===== config.mk =====
export PLATFORM = ihp-sg13g2
export DESIGN_NAME = tft_char_render
export DESIGN_NICKNAME = d
export VERILOG_FILES = /design/src/rtl/tft_char_render.sv
export SDC_FILE = /design/constraint.sdc
export NUM_CORES = 1
export LEC_CHECK = 0
export BUFFER_PORTS_ARGS = -buffer_cell sg13g2_buf_2
export CORE_UTILIZATION = 30
export DETAILED_ROUTE_END_ITERATION = 8
export SETUP_SLACK_MARGIN = 0.4
export SLEW_MARGIN = 20
export SYNTH_ARGS = -nofsm -noshare
export SYNTH_HDL_FRONTEND = slang
export SYNTH_SLANG_ARGS = --single-unit

===== constraint.sdc =====
create_clock -name clock -period 1.4 [get_ports clock]
set_clock_uncertainty 0.05 [all_clocks]
set_input_delay 0.28 -clock clock [delete_from_list [all_inputs] [get_ports clock]]
set_output_delay 0.28 -clock clock [all_outputs]
set_load 0.01 [all_outputs]

===== src/rtl/tft_char_render.sv =====
// rtl/tft_char_render.sv - renders one scaled 8x16 glyph into a TFT scan stream
//
// Purpose: sits in front of a 128x1 glyph ROM. Tracks the glyph position with
// sub-pixel / glyph-cell counters driven by the scan stream, issues the ROM
// address, and merges the registered ROM bit into RGB565 output pixels that
// stay aligned with the delayed DE/HS/VS.
//
// Ports:
//   clock        system clock, rising edge
//   reset        synchronous active-high reset
//   de_in        data enable (visible pixel)
//   hs_in        hsync, delayed to hs_out
//   vs_in        vsync (active level VS_POL), clears vertical position
//   x_in, y_in   current pixel coordinates, valid with de_in
//   fg_color     RGB565 for glyph bit 1
//   bg_color     RGB565 for glyph bit 0 and outside the glyph window
//   rom_address  {row[3:0], col[2:0]} to the glyph ROM
//   rom_q        ROM bit, one clock after rom_address
//   de_out, hs_out, vs_out   inputs delayed 3 clocks
//   rgb_out      pixel colour aligned with de_out
module tft_char_render #(
    parameter int XW     = 10,
    parameter int YW     = 10,
    parameter int X0     = 100,
    parameter int Y0     = 50,
    parameter int SCALE  = 2,
    parameter int VS_POL = 0
) (
    input  logic          clock,
    input  logic          reset,
    input  logic          de_in,
    input  logic          hs_in,
    input  logic          vs_in,
    input  logic [XW-1:0] x_in,
    input  logic [YW-1:0] y_in,
    input  logic [15:0]   fg_color,
    input  logic [15:0]   bg_color,
    output logic [6:0]    rom_address,
    input  logic          rom_q,
    output logic          de_out,
    output logic          hs_out,
    output logic          vs_out,
    output logic [15:0]   rgb_out
);

    // Window bounds in widened arithmetic so X0 + 8*SCALE cannot wrap.
    localparam logic [XW+3:0] X_LO    = (XW + 4)'(X0);
    localparam logic [XW+3:0] X_HI    = (XW + 4)'(X0 + 8 * SCALE);
    localparam logic [YW+4:0] Y_LO    = (YW + 5)'(Y0);
    localparam logic [YW+4:0] Y_HI    = (YW + 5)'(Y0 + 16 * SCALE);
    localparam logic [2:0]    SUB_MAX = 3'(SCALE - 1);
    localparam logic          VS_ACT  = (VS_POL != 0);

    logic [XW+3:0] x_ext;
    logic [YW+4:0] y_ext;
    logic          in_x;
    logic          in_y;
    logic          active;

    assign x_ext  = {4'b0000, x_in};
    assign y_ext  = {5'b00000, y_in};
    assign in_x   = (x_ext >= X_LO) && (x_ext < X_HI);
    assign in_y   = (y_ext >= Y_LO) && (y_ext < Y_HI);
    assign active = de_in && in_x && in_y;

    // Horizontal position: hsub counts the SCALE repeats of one glyph column.
    logic [2:0] hsub;
    logic [2:0] col;

    always_ff @(posedge clock) begin
        if (reset) begin
            hsub <= 3'd0;
            col  <= 3'd0;
        end else if (!de_in || !in_x) begin
            // Any gap or pixel left of/right of the window restarts the glyph row.
            hsub <= 3'd0;
            col  <= 3'd0;
        end else if (in_y) begin
            if (hsub == SUB_MAX) begin
                hsub <= 3'd0;
                if (col != 3'd7) begin
                    col <= col + 3'd1;
                end
            end else begin
                hsub <= hsub + 3'd1;
            end
        end
    end

    // Vertical position advances on the DE falling edge of each line that
    // touched the window rows; line_hit remembers that for the current line.
    logic [2:0] vsub;
    logic [3:0] row;
    logic       de_d;
    logic       line_hit;

    always_ff @(posedge clock) begin
        if (reset) begin
            vsub     <= 3'd0;
            row      <= 4'd0;
            de_d     <= 1'b0;
            line_hit <= 1'b0;
        end else begin
            de_d <= de_in;
            if (vs_in == VS_ACT) begin
                vsub     <= 3'd0;
                row      <= 4'd0;
                line_hit <= 1'b0;
            end else if (de_d && !de_in) begin
                line_hit <= 1'b0;
                if (line_hit) begin
                    if (vsub == SUB_MAX) begin
                        vsub <= 3'd0;
                        if (row != 4'd15) begin
                            row <= row + 4'd1;
                        end
                    end else begin
                        vsub <= vsub + 3'd1;
                    end
                end
            end else if (de_in && in_y) begin
                line_hit <= 1'b1;
            end
        end
    end

    // Stage 1: ROM address (held outside the window), window flag, syncs.
    logic win1, de1, hs1, vs1;

    always_ff @(posedge clock) begin
        if (reset) begin
            rom_address <= 7'd0;
            win1        <= 1'b0;
            de1         <= 1'b0;
            hs1         <= 1'b0;
            vs1         <= 1'b0;
        end else begin
            if (active) begin
                rom_address <= {row, col};
            end
            win1 <= active;
            de1  <= de_in;
            hs1  <= hs_in;
            vs1  <= vs_in;
        end
    end

    // Stage 2: the ROM registers its bit while the flags move along.
    logic win2, de2, hs2, vs2;

    always_ff @(posedge clock) begin
        if (reset) begin
            win2 <= 1'b0;
            de2  <= 1'b0;
            hs2  <= 1'b0;
            vs2  <= 1'b0;
        end else begin
            win2 <= win1;
            de2  <= de1;
            hs2  <= hs1;
            vs2  <= vs1;
        end
    end

    // Stage 3: colour select; fg/bg are used live here.
    always_ff @(posedge clock) begin
        if (reset) begin
            rgb_out <= 16'd0;
            de_out  <= 1'b0;
            hs_out  <= 1'b0;
            vs_out  <= 1'b0;
        end else begin
            if (!de2) begin
                rgb_out <= 16'd0;
            end else if (win2 && rom_q) begin
                rgb_out <= fg_color;
            end else begin
                rgb_out <= bg_color;
            end
            de_out <= de2;
            hs_out <= hs2;
            vs_out <= vs2;
        end
    end

endmodule


==> metrics, run 1 <==
number of nets in the finished design=roughly 420; type of the worst setup path=flop to flop; global-route wire length before repair=roughly 12 mm; # port buffers=80; Detail Route Metal3 WL=between 3 and 4 mm; share of post-route cells with drive strength above 1=between 20% and 30%; clock sink count=48; outcome=completed; Min-Delay Path Class=primary input to flop; crit path launch type=flop; die height=around 150 um; clock slew at the register clock pins of the worst setup and hold paths=approximately 0.050 ns; ordered list of cells on the worst path=inv_1, nor4_2, buf_1, nand3_1, a21oi_1, nor3_2; count of unique library cells instantiated by Yosys=32; area growth from synthesis to layout=36.7%; R2R cell count=6; CTS tree=done; Crit path max-delay family=simple AND/OR/NAND/NOR gates; worst reg-to-reg setup slack=0.35 ns; Buffers & Inverters on Critical Path=2; Root Driver=sg13g2_buf_4; maximum number of pins on one net before global-route repair=9; sequential fraction of the synthesis area=between 50% and 60%; GP Congestion=approximately 0.52; Core Footprint=about 12000 um2; Post-CTS Hold Fix Bufs=0; maximum vdd drop=approximately 5.1 mV; area share of the largest cell type after synthesis=60.0%; maximum level of the CTS H-tree=3; average wire length per cell after detail routing=21.2 um; number of placement rows=29; Seq. cell area=~2400 um2; number of placed I/O pins=84; standard cell with the maximum stage delay on the critical path=sg13g2_nor4_2; crit path time final=between 1 and 1.5 ns; cell-internal power=2.18 mW; clk buf depth=2; sequential fraction of design power=between 70% and 80%; final-report max-slew violation count=0; setup violation total in the final timing report=0; antenna violations before repair=0; remaining design rule violation count=0; warnings from Yosys=1; pins over their fanout limit=0; required time of the critical path=between 1 and 1.5 ns; uppermost metal layer occupied by signal nets=Metal4; overall global routing resource usage=under 10%; crit-path max cell delay=0.21 ns; Cell Area, Synth=around 3900 um2; overall power=2.53 mW; number of nets with antenna violations after routing=0; CTS buffer count=9; Fmax achieved=roughly 960 MHz; clock latency at the later pin of the worst-skew pair=between 0.2 and 0.25 ns; worst-margin pin slew=approximately 0.22 ns; leakage power summed over all cells=463 nW; number of vias after detailed routing=1755; number of DRC markers in iteration 0=about 120; most frequently used flop master after synthesis=sg13g2_dfrbpq_1; #FFs+latches synth=48; estimated wirelength of the detail-placed design=a little over 6 mm; amount of wire on Metal4 after detailed routing=around 63 um; vias per inst=between 4 and 5; Routed WL=approximately 7.7 mm; die area=around 22000 um2; Combinational Power Share=about 5.4%; area used by multi-input combinational logic=around 1400 um2; Switching Power=approximately 0.35 mW; Hold Path Cell Cnt=2; setup repair after global routing missed its margin=yes; detailed-routing iteration count for the pre-antenna-repair pass=4; Tcrit/Tclk final=74.7%; Filler Cell Count=799; max-slew headroom at the worst pin=91.2%; antenna diode instance count=0; count of final hold-check violations=0; power per cell area=473 nW/um2; Maximum Capacitance Violations=0; kind of capture point of the worst setup path=flop; tap cells=0; switching fraction of total power=13.9%; setup tns final=0 ns; Avg Cell Area, Syn=between 15 and 20 um2; overflow left after global routing=0; crit path DAT=1.11 ns; Crit. path cell count=6; x dimension of the die=approximately 150 um; maximum fanout along the worst path=4; WL Metal2=around 4.3 mm; main area contributors after synthesis=sg13g2_dfrbpq_1 60%, sg13g2_nand2_1 6.8%, sg13g2_a21oi_1 6.2%, sg13g2_nor2b_1 4.9%, sg13g2_mux2_1 3.2%; final core utilization=a little over two fifths; power share of the clock group=roughly a fifth; Initial Util=between 30% and 40%; Synth Instances=approximately 210; dominant cell type by area after synthesis=sg13g2_dfrbpq_1; vias in the first global route=about 1900
[worst paths after layout]
check,startpoint,to
max,vsub[0],row[1]
min,hs_in,hs1
max reg2reg,vsub[0],row[1]
min reg2reg,hs2,hs_out
[flip-flops by register name, indices dropped and copies added, names as in the netlist]
register	count
rgb_out	16
rom_address	7
row	4
col	3
hsub	3
vsub	3
de1	1
de2	1
de_out	1
hs1	1
hs2	1
hs_out	1
line_hit	1
vs1	1
vs2	1
vs_out	1
win1	1
win2	1
[cell type report]
cell class / instances / area share [%]
multi-input combinational: 143 / 26.2
timing repair buffer: 105 / 19.5
tie: 48 / 6.50
clock buffer: 9 / 2.44
inverter: 11 / 1.46
sequential: 48 / 43.9
[layout by cell type (no fill, tap or decap), types with 4 or more instances in the layout]
cell type,synthesis,layout
sg13g2_buf_1,6,22
sg13g2_nor2_1,10,9
sg13g2_nand3_1,5,5
sg13g2_inv_1,10,9
sg13g2_tiehi,1,48
sg13g2_nand2b_1,4,4
sg13g2_buf_2,0,77
sg13g2_o21ai_1,4,4
sg13g2_dfrbpq_1,48,46
sg13g2_a21oi_1,27,27
sg13g2_nor2b_1,21,21
sg13g2_nand4_1,4,4
sg13g2_buf_8,2,4
sg13g2_buf_4,2,9
sg13g2_mux2_1,7,7
sg13g2_nand2_1,37,37
sg13g2_xnor2_1,4,4
[cell usage after synthesis, types with 2 or more instances]
cell type,instances
sg13g2_nor3_1,5
sg13g2_o21ai_1,4
sg13g2_nand3b_1,2
sg13g2_nor2b_1,21
sg13g2_dfrbpq_1,48
sg13g2_nand3_1,5
sg13g2_buf_8,2
sg13g2_buf_4,2
sg13g2_nand4_1,4
sg13g2_nor2_1,10
sg13g2_a21oi_1,27
sg13g2_xnor2_1,4
sg13g2_nand2b_1,4
sg13g2_inv_1,10
sg13g2_mux2_1,7
sg13g2_buf_1,6
sg13g2_nand2_1,37
[through the flow]
step	hold WS, ns	instances	setup slack [ns]	cell area (um2)
final	0.152	364	0.354	5360
after global routing	0.116	364	0.295	5360
after CTS	0.135	359	0.380	5260
after detailed placement	0.202	344	0.0646	5010
after global placement	0.198	344	0.0791	5010
after floorplan	0.196	260	0.180	4290
[metal layers]
layer / vias to the layer above / track usage, %
Metal1: 997 / -
Metal3: 21 / 7.50
Metal4: 0 / 0
Metal5: - / 0
Metal2: 737 / 12.3
[kinds of logic (layout without fill, tap and decap cells)]
| group | count (synthesis) | after routing | share of synthesized area (%) |
|---|---|---|---|
| and+or+nand+nor | 98 | 98 | 22.1 |
| xor gates and xnor gates | 5 | 5 | 1.85 |
| DFF | 48 | 48 | 60.0 |
| other | 1 | 48 | 0.185 |
| AOI/OAI and AO/OA | 33 | 33 | 7.91 |
| muxes | 7 | 7 | 3.24 |
| buffers and inverters | 21 | 125 | 4.72 |
[power groups by stage]
stage	logic, mW	clock network, mW	registers (mW)
CTS	0.127	0.549	1.87
global placement	0.114	0	1.90
finish	0.137	0.527	1.87
floorplan	0.0492	0	1.90
global route	0.152	0.611	1.87
detailed placement	0.117	0	1.90
[repair_timing]
action | 4_1_cts | 5_1_grt
endpoints found under the setup margin | 14 | 15
pin swaps | 4 | 4
gates resized for setup | 8 | 7
setup buffers | 6 | 5
(Power assumes the default switching activity.)
==> inputs of run 2 (changes only) <==
==> constraint.sdc (replaced) <==
create_clock -name clock -period 1 [get_ports clock]
set_clock_uncertainty 0.05 [all_clocks]
set_input_delay 0.2 -clock clock [delete_from_list [all_inputs] [get_ports clock]]
set_output_delay 0.2 -clock clock [all_outputs]
set_load 0.01 [all_outputs]
==> run 2 against run 1 <==
The run now ends with setup timing unresolved. Critical path depth stayed put. Routed wire length increased by 10%. Fmax is 4.2% higher. Combinational power rose by 70%. Sequential share of layout area shrank 4.8 points. Count of clock-buffer cells in the layout unchanged.
==> metrics, run 2 (same netlist as run 1, synthesis figures left out) <==
worst reg-to-reg setup slack=-0.003 ns (-0.36 ns); kind of capture point of the worst setup path=flop; estimated wirelength of the detail-placed design=6.25 mm (+0.67%); Buffers & Inverters on Critical Path=1 (-1); worst setup slack after placement=-0.166 ns (-0.230 ns); most common library cell in the layout ignoring fill and taps=sg13g2_buf_2; failing checks=setup timing; x dimension of the die=149 um (unchanged); leakage power summed over all cells=437 nW (-5.6%); end of the worst register-to-register path=row[1]; ordered list of cells on the worst path=nand3b_1, nor4_2, buf_2, nand3_1, a21oi_1, nor3_1; top library cells by usage in the layout, fill and taps aside=81 x sg13g2_buf_2, 48 x sg13g2_tiehi, 42 x sg13g2_dfrbpq_1; share of post-route cells with drive strength above 1=45.0% (+16 points); Worst Hold Endpoint=hs1; global-route wire length before repair=12.5 mm (+6.6%); remaining design rule violation count=0 (unchanged); vias in the first global route=1931 (+3.0%); # port buffers=80 (unchanged); average wire length per cell after detail routing=21.7 um (+2.4%); Hold Path Cell Cnt=2 (unchanged); worst-margin pin slew=0.171 ns (-0.0499 ns); Post-CTS Hold Fix Bufs=0 (unchanged); startpoint of the tightest hold check path=hs_in; Tcrit/Tclk final=100% (+26 points); power share of the clock group=20.7% (about the same); number of vias after detailed routing=1820 (+3.7%); overflow left after global routing=0 (unchanged); tap cells=0 (unchanged); number of nets with antenna violations after routing=0 (unchanged); cell-internal power=3.08 mW (+41%); maximum number of pins on one net before global-route repair=9 (unchanged); Maximum Capacitance Violations=0 (unchanged); count of final hold-check violations=0 (unchanged); die area=22300 um2 (unchanged); Root Driver=sg13g2_buf_4; overall global routing resource usage=5.12% (+0.31 points); sequential fraction of design power=72.9% (-0.9 points); overall power=3.60 mW (+42%); area growth from synthesis to layout=53.9%; number of placement rows=29 (unchanged); max-slew headroom at the worst pin=93.2% (+2.0 points); antenna violations before repair=0 (unchanged); type of the worst setup path=flop to flop; clock sink count=48 (unchanged); Regs by FF count=rgb_out (16), rom_address (7), row (4); detailed-routing iteration count for the pre-antenna-repair pass=4 (unchanged); setup violation total in the final timing report=1 (+1); number of nets in the finished design=451 (+6.4%); Min-Delay Path Class=primary input to flop; switching fraction of total power=14.3% (+0.43 points); GP Congestion=0.513 (-0.39%); vias per inst=4.65 (-3.5%); Crit path max-delay family=simple AND/OR/NAND/NOR gates; Fmax achieved=997 MHz (+4.2%); R2R Path Start=line_hit; Initial Util=31.4% (unchanged); pins over their fanout limit=0 (unchanged); Combinational Power Share=6.5% (+1.1 points); die height=149 um (unchanged); Routed WL=8.49 mm (+10%); maximum vdd drop=5.82 mV (+14%); PnR worst setup slack=-0.00344 ns (-0.358 ns); R2R cell count=6 (unchanged); clk buf depth=2 (unchanged); area used by multi-input combinational logic=1620 um2 (+15%); CTS buffer count=9 (unchanged); crit path DAT=1.06 ns (-0.05 ns); clock slew at the register clock pins of the worst setup and hold paths=0.05 ns (about the same); standard cell with the maximum stage delay on the critical path=sg13g2_dfrbpq_1; maximum fanout along the worst path=4 (unchanged); CTS tree=done; outcome=finished with violations; Seq. cell area=2360 um2 (+0.31%); required time of the critical path=1.06 ns (-0.40 ns); clock latency at the later pin of the worst-skew pair=0.23 ns (about the same); crit path launch type=flop; final-report max-slew violation count=0 (unchanged); Largest Register=rgb_out; crit-path max cell delay=0.19 ns (-0.02 ns); maximum level of the CTS H-tree=3 (unchanged); Core Footprint=12500 um2 (unchanged); power per cell area=596 nW/um2 (+26%); setup repair after global routing missed its margin=yes; antenna diode instance count=0 (unchanged); Switching Power=0.514 mW (+46%); Filler Cell Count=742 (-7.1%); crit path time final=1.00 ns (-0.0422 ns); number of placed I/O pins=84 (unchanged); number of flip-flops under the largest register name=16 (unchanged); number of DRC markers in iteration 0=107 (-12%)
-- run 2: cell count changes in the layout (fill, tap and decap cells not counted), sizes merged --
cell,before,now
buf,114,141
-- run 2: what timing repair did --
| action | 4_1_cts | 5_1_grt |
|---|---|---|
| resized for setup | 62 | 18 |
| setup endpoints to repair | 69 | 65 |
| endpoints found under the hold margin | 0 | 0 |
| setup buffers | 18 | 8 |
| pin swaps | 39 | 14 |
-- run 2: layout make-up --
cell class / count / area share (%)
Sequential cell: 48 / 39.2
Multi-Input combinational cell: 143 / 26.9
Timing Repair Buffer: 132 / 24.6
Tie cell: 48 / 5.77
Clock buffer: 9 / 2.17
Inverter: 11 / 1.38
-- run 2: worst max path at each step --
stage,startpoint,endpoint,slack [ns],cells past startpoint
finish,line_hit,row[1],-0.003,6
global route,line_hit,row[1],-0.04,6
CTS,de1,row[2],0.04,5
detailed placement,y_in[4],col[1],-0.17,7
global placement,y_in[4],rom_address[6],-0.15,7
floorplan,y_in[4],rom_address[2],-0.14,6
-- run 2: worst register-to-register path, stage by stage (launching register included) --
cell and delay, ns:
sg13g2_dfrbpq_1 0.19, sg13g2_nand3b_1 0.12, sg13g2_nor4_2 0.13, sg13g2_buf_2 0.13
sg13g2_nand3_1 0.10, sg13g2_a21oi_1 0.11, sg13g2_nor3_1 0.05
-- run 2: per-stage QoR --
stage / utilization [%] / instance area [um2] / TNS (ns) / cells / hold slack (ns)
2_1_floorplan: - / 4470 / -1.03 / 260 / 0.196
3_3_place_gp: 41.6 / 5190 / -1.78 / 356 / 0.199
3_5_place_dp: 41.6 / 5190 / -1.99 / 356 / 0.202
4_1_cts: 46.9 / 5850 / 0 / 383 / 0.0581
5_1_grt: 48.4 / 6030 / -0.0589 / 391 / 0.0409
6_report: 48.4 / 6030 / -0.00344 / 391 / 0.0697
-- run 2: power by group through the flow --
| stage | clock, mW | sequential (mW) | combinational (mW) |
|---|---|---|---|
| 6_report | 0.743 | 2.62 | 0.233 |
| 5_1_grt | 0.852 | 2.62 | 0.254 |
| 4_1_cts | 0.767 | 2.62 | 0.216 |
| 3_5_place_dp | 0 | 2.65 | 0.175 |
| 3_3_place_gp | 0 | 2.65 | 0.170 |
| 2_1_floorplan | 0 | 2.66 | 0.0807 |
-- run 2: metal layers --
metal / wire length [um] / global-route usage [%] / vias to the layer above
Metal3: 3690 / 7.72 / 14
Metal5: 0 / 0 / -
Metal1: - / - / 1054
Metal2: 4750 / 13.4 / 752
Metal4: 56 / 0 / 0
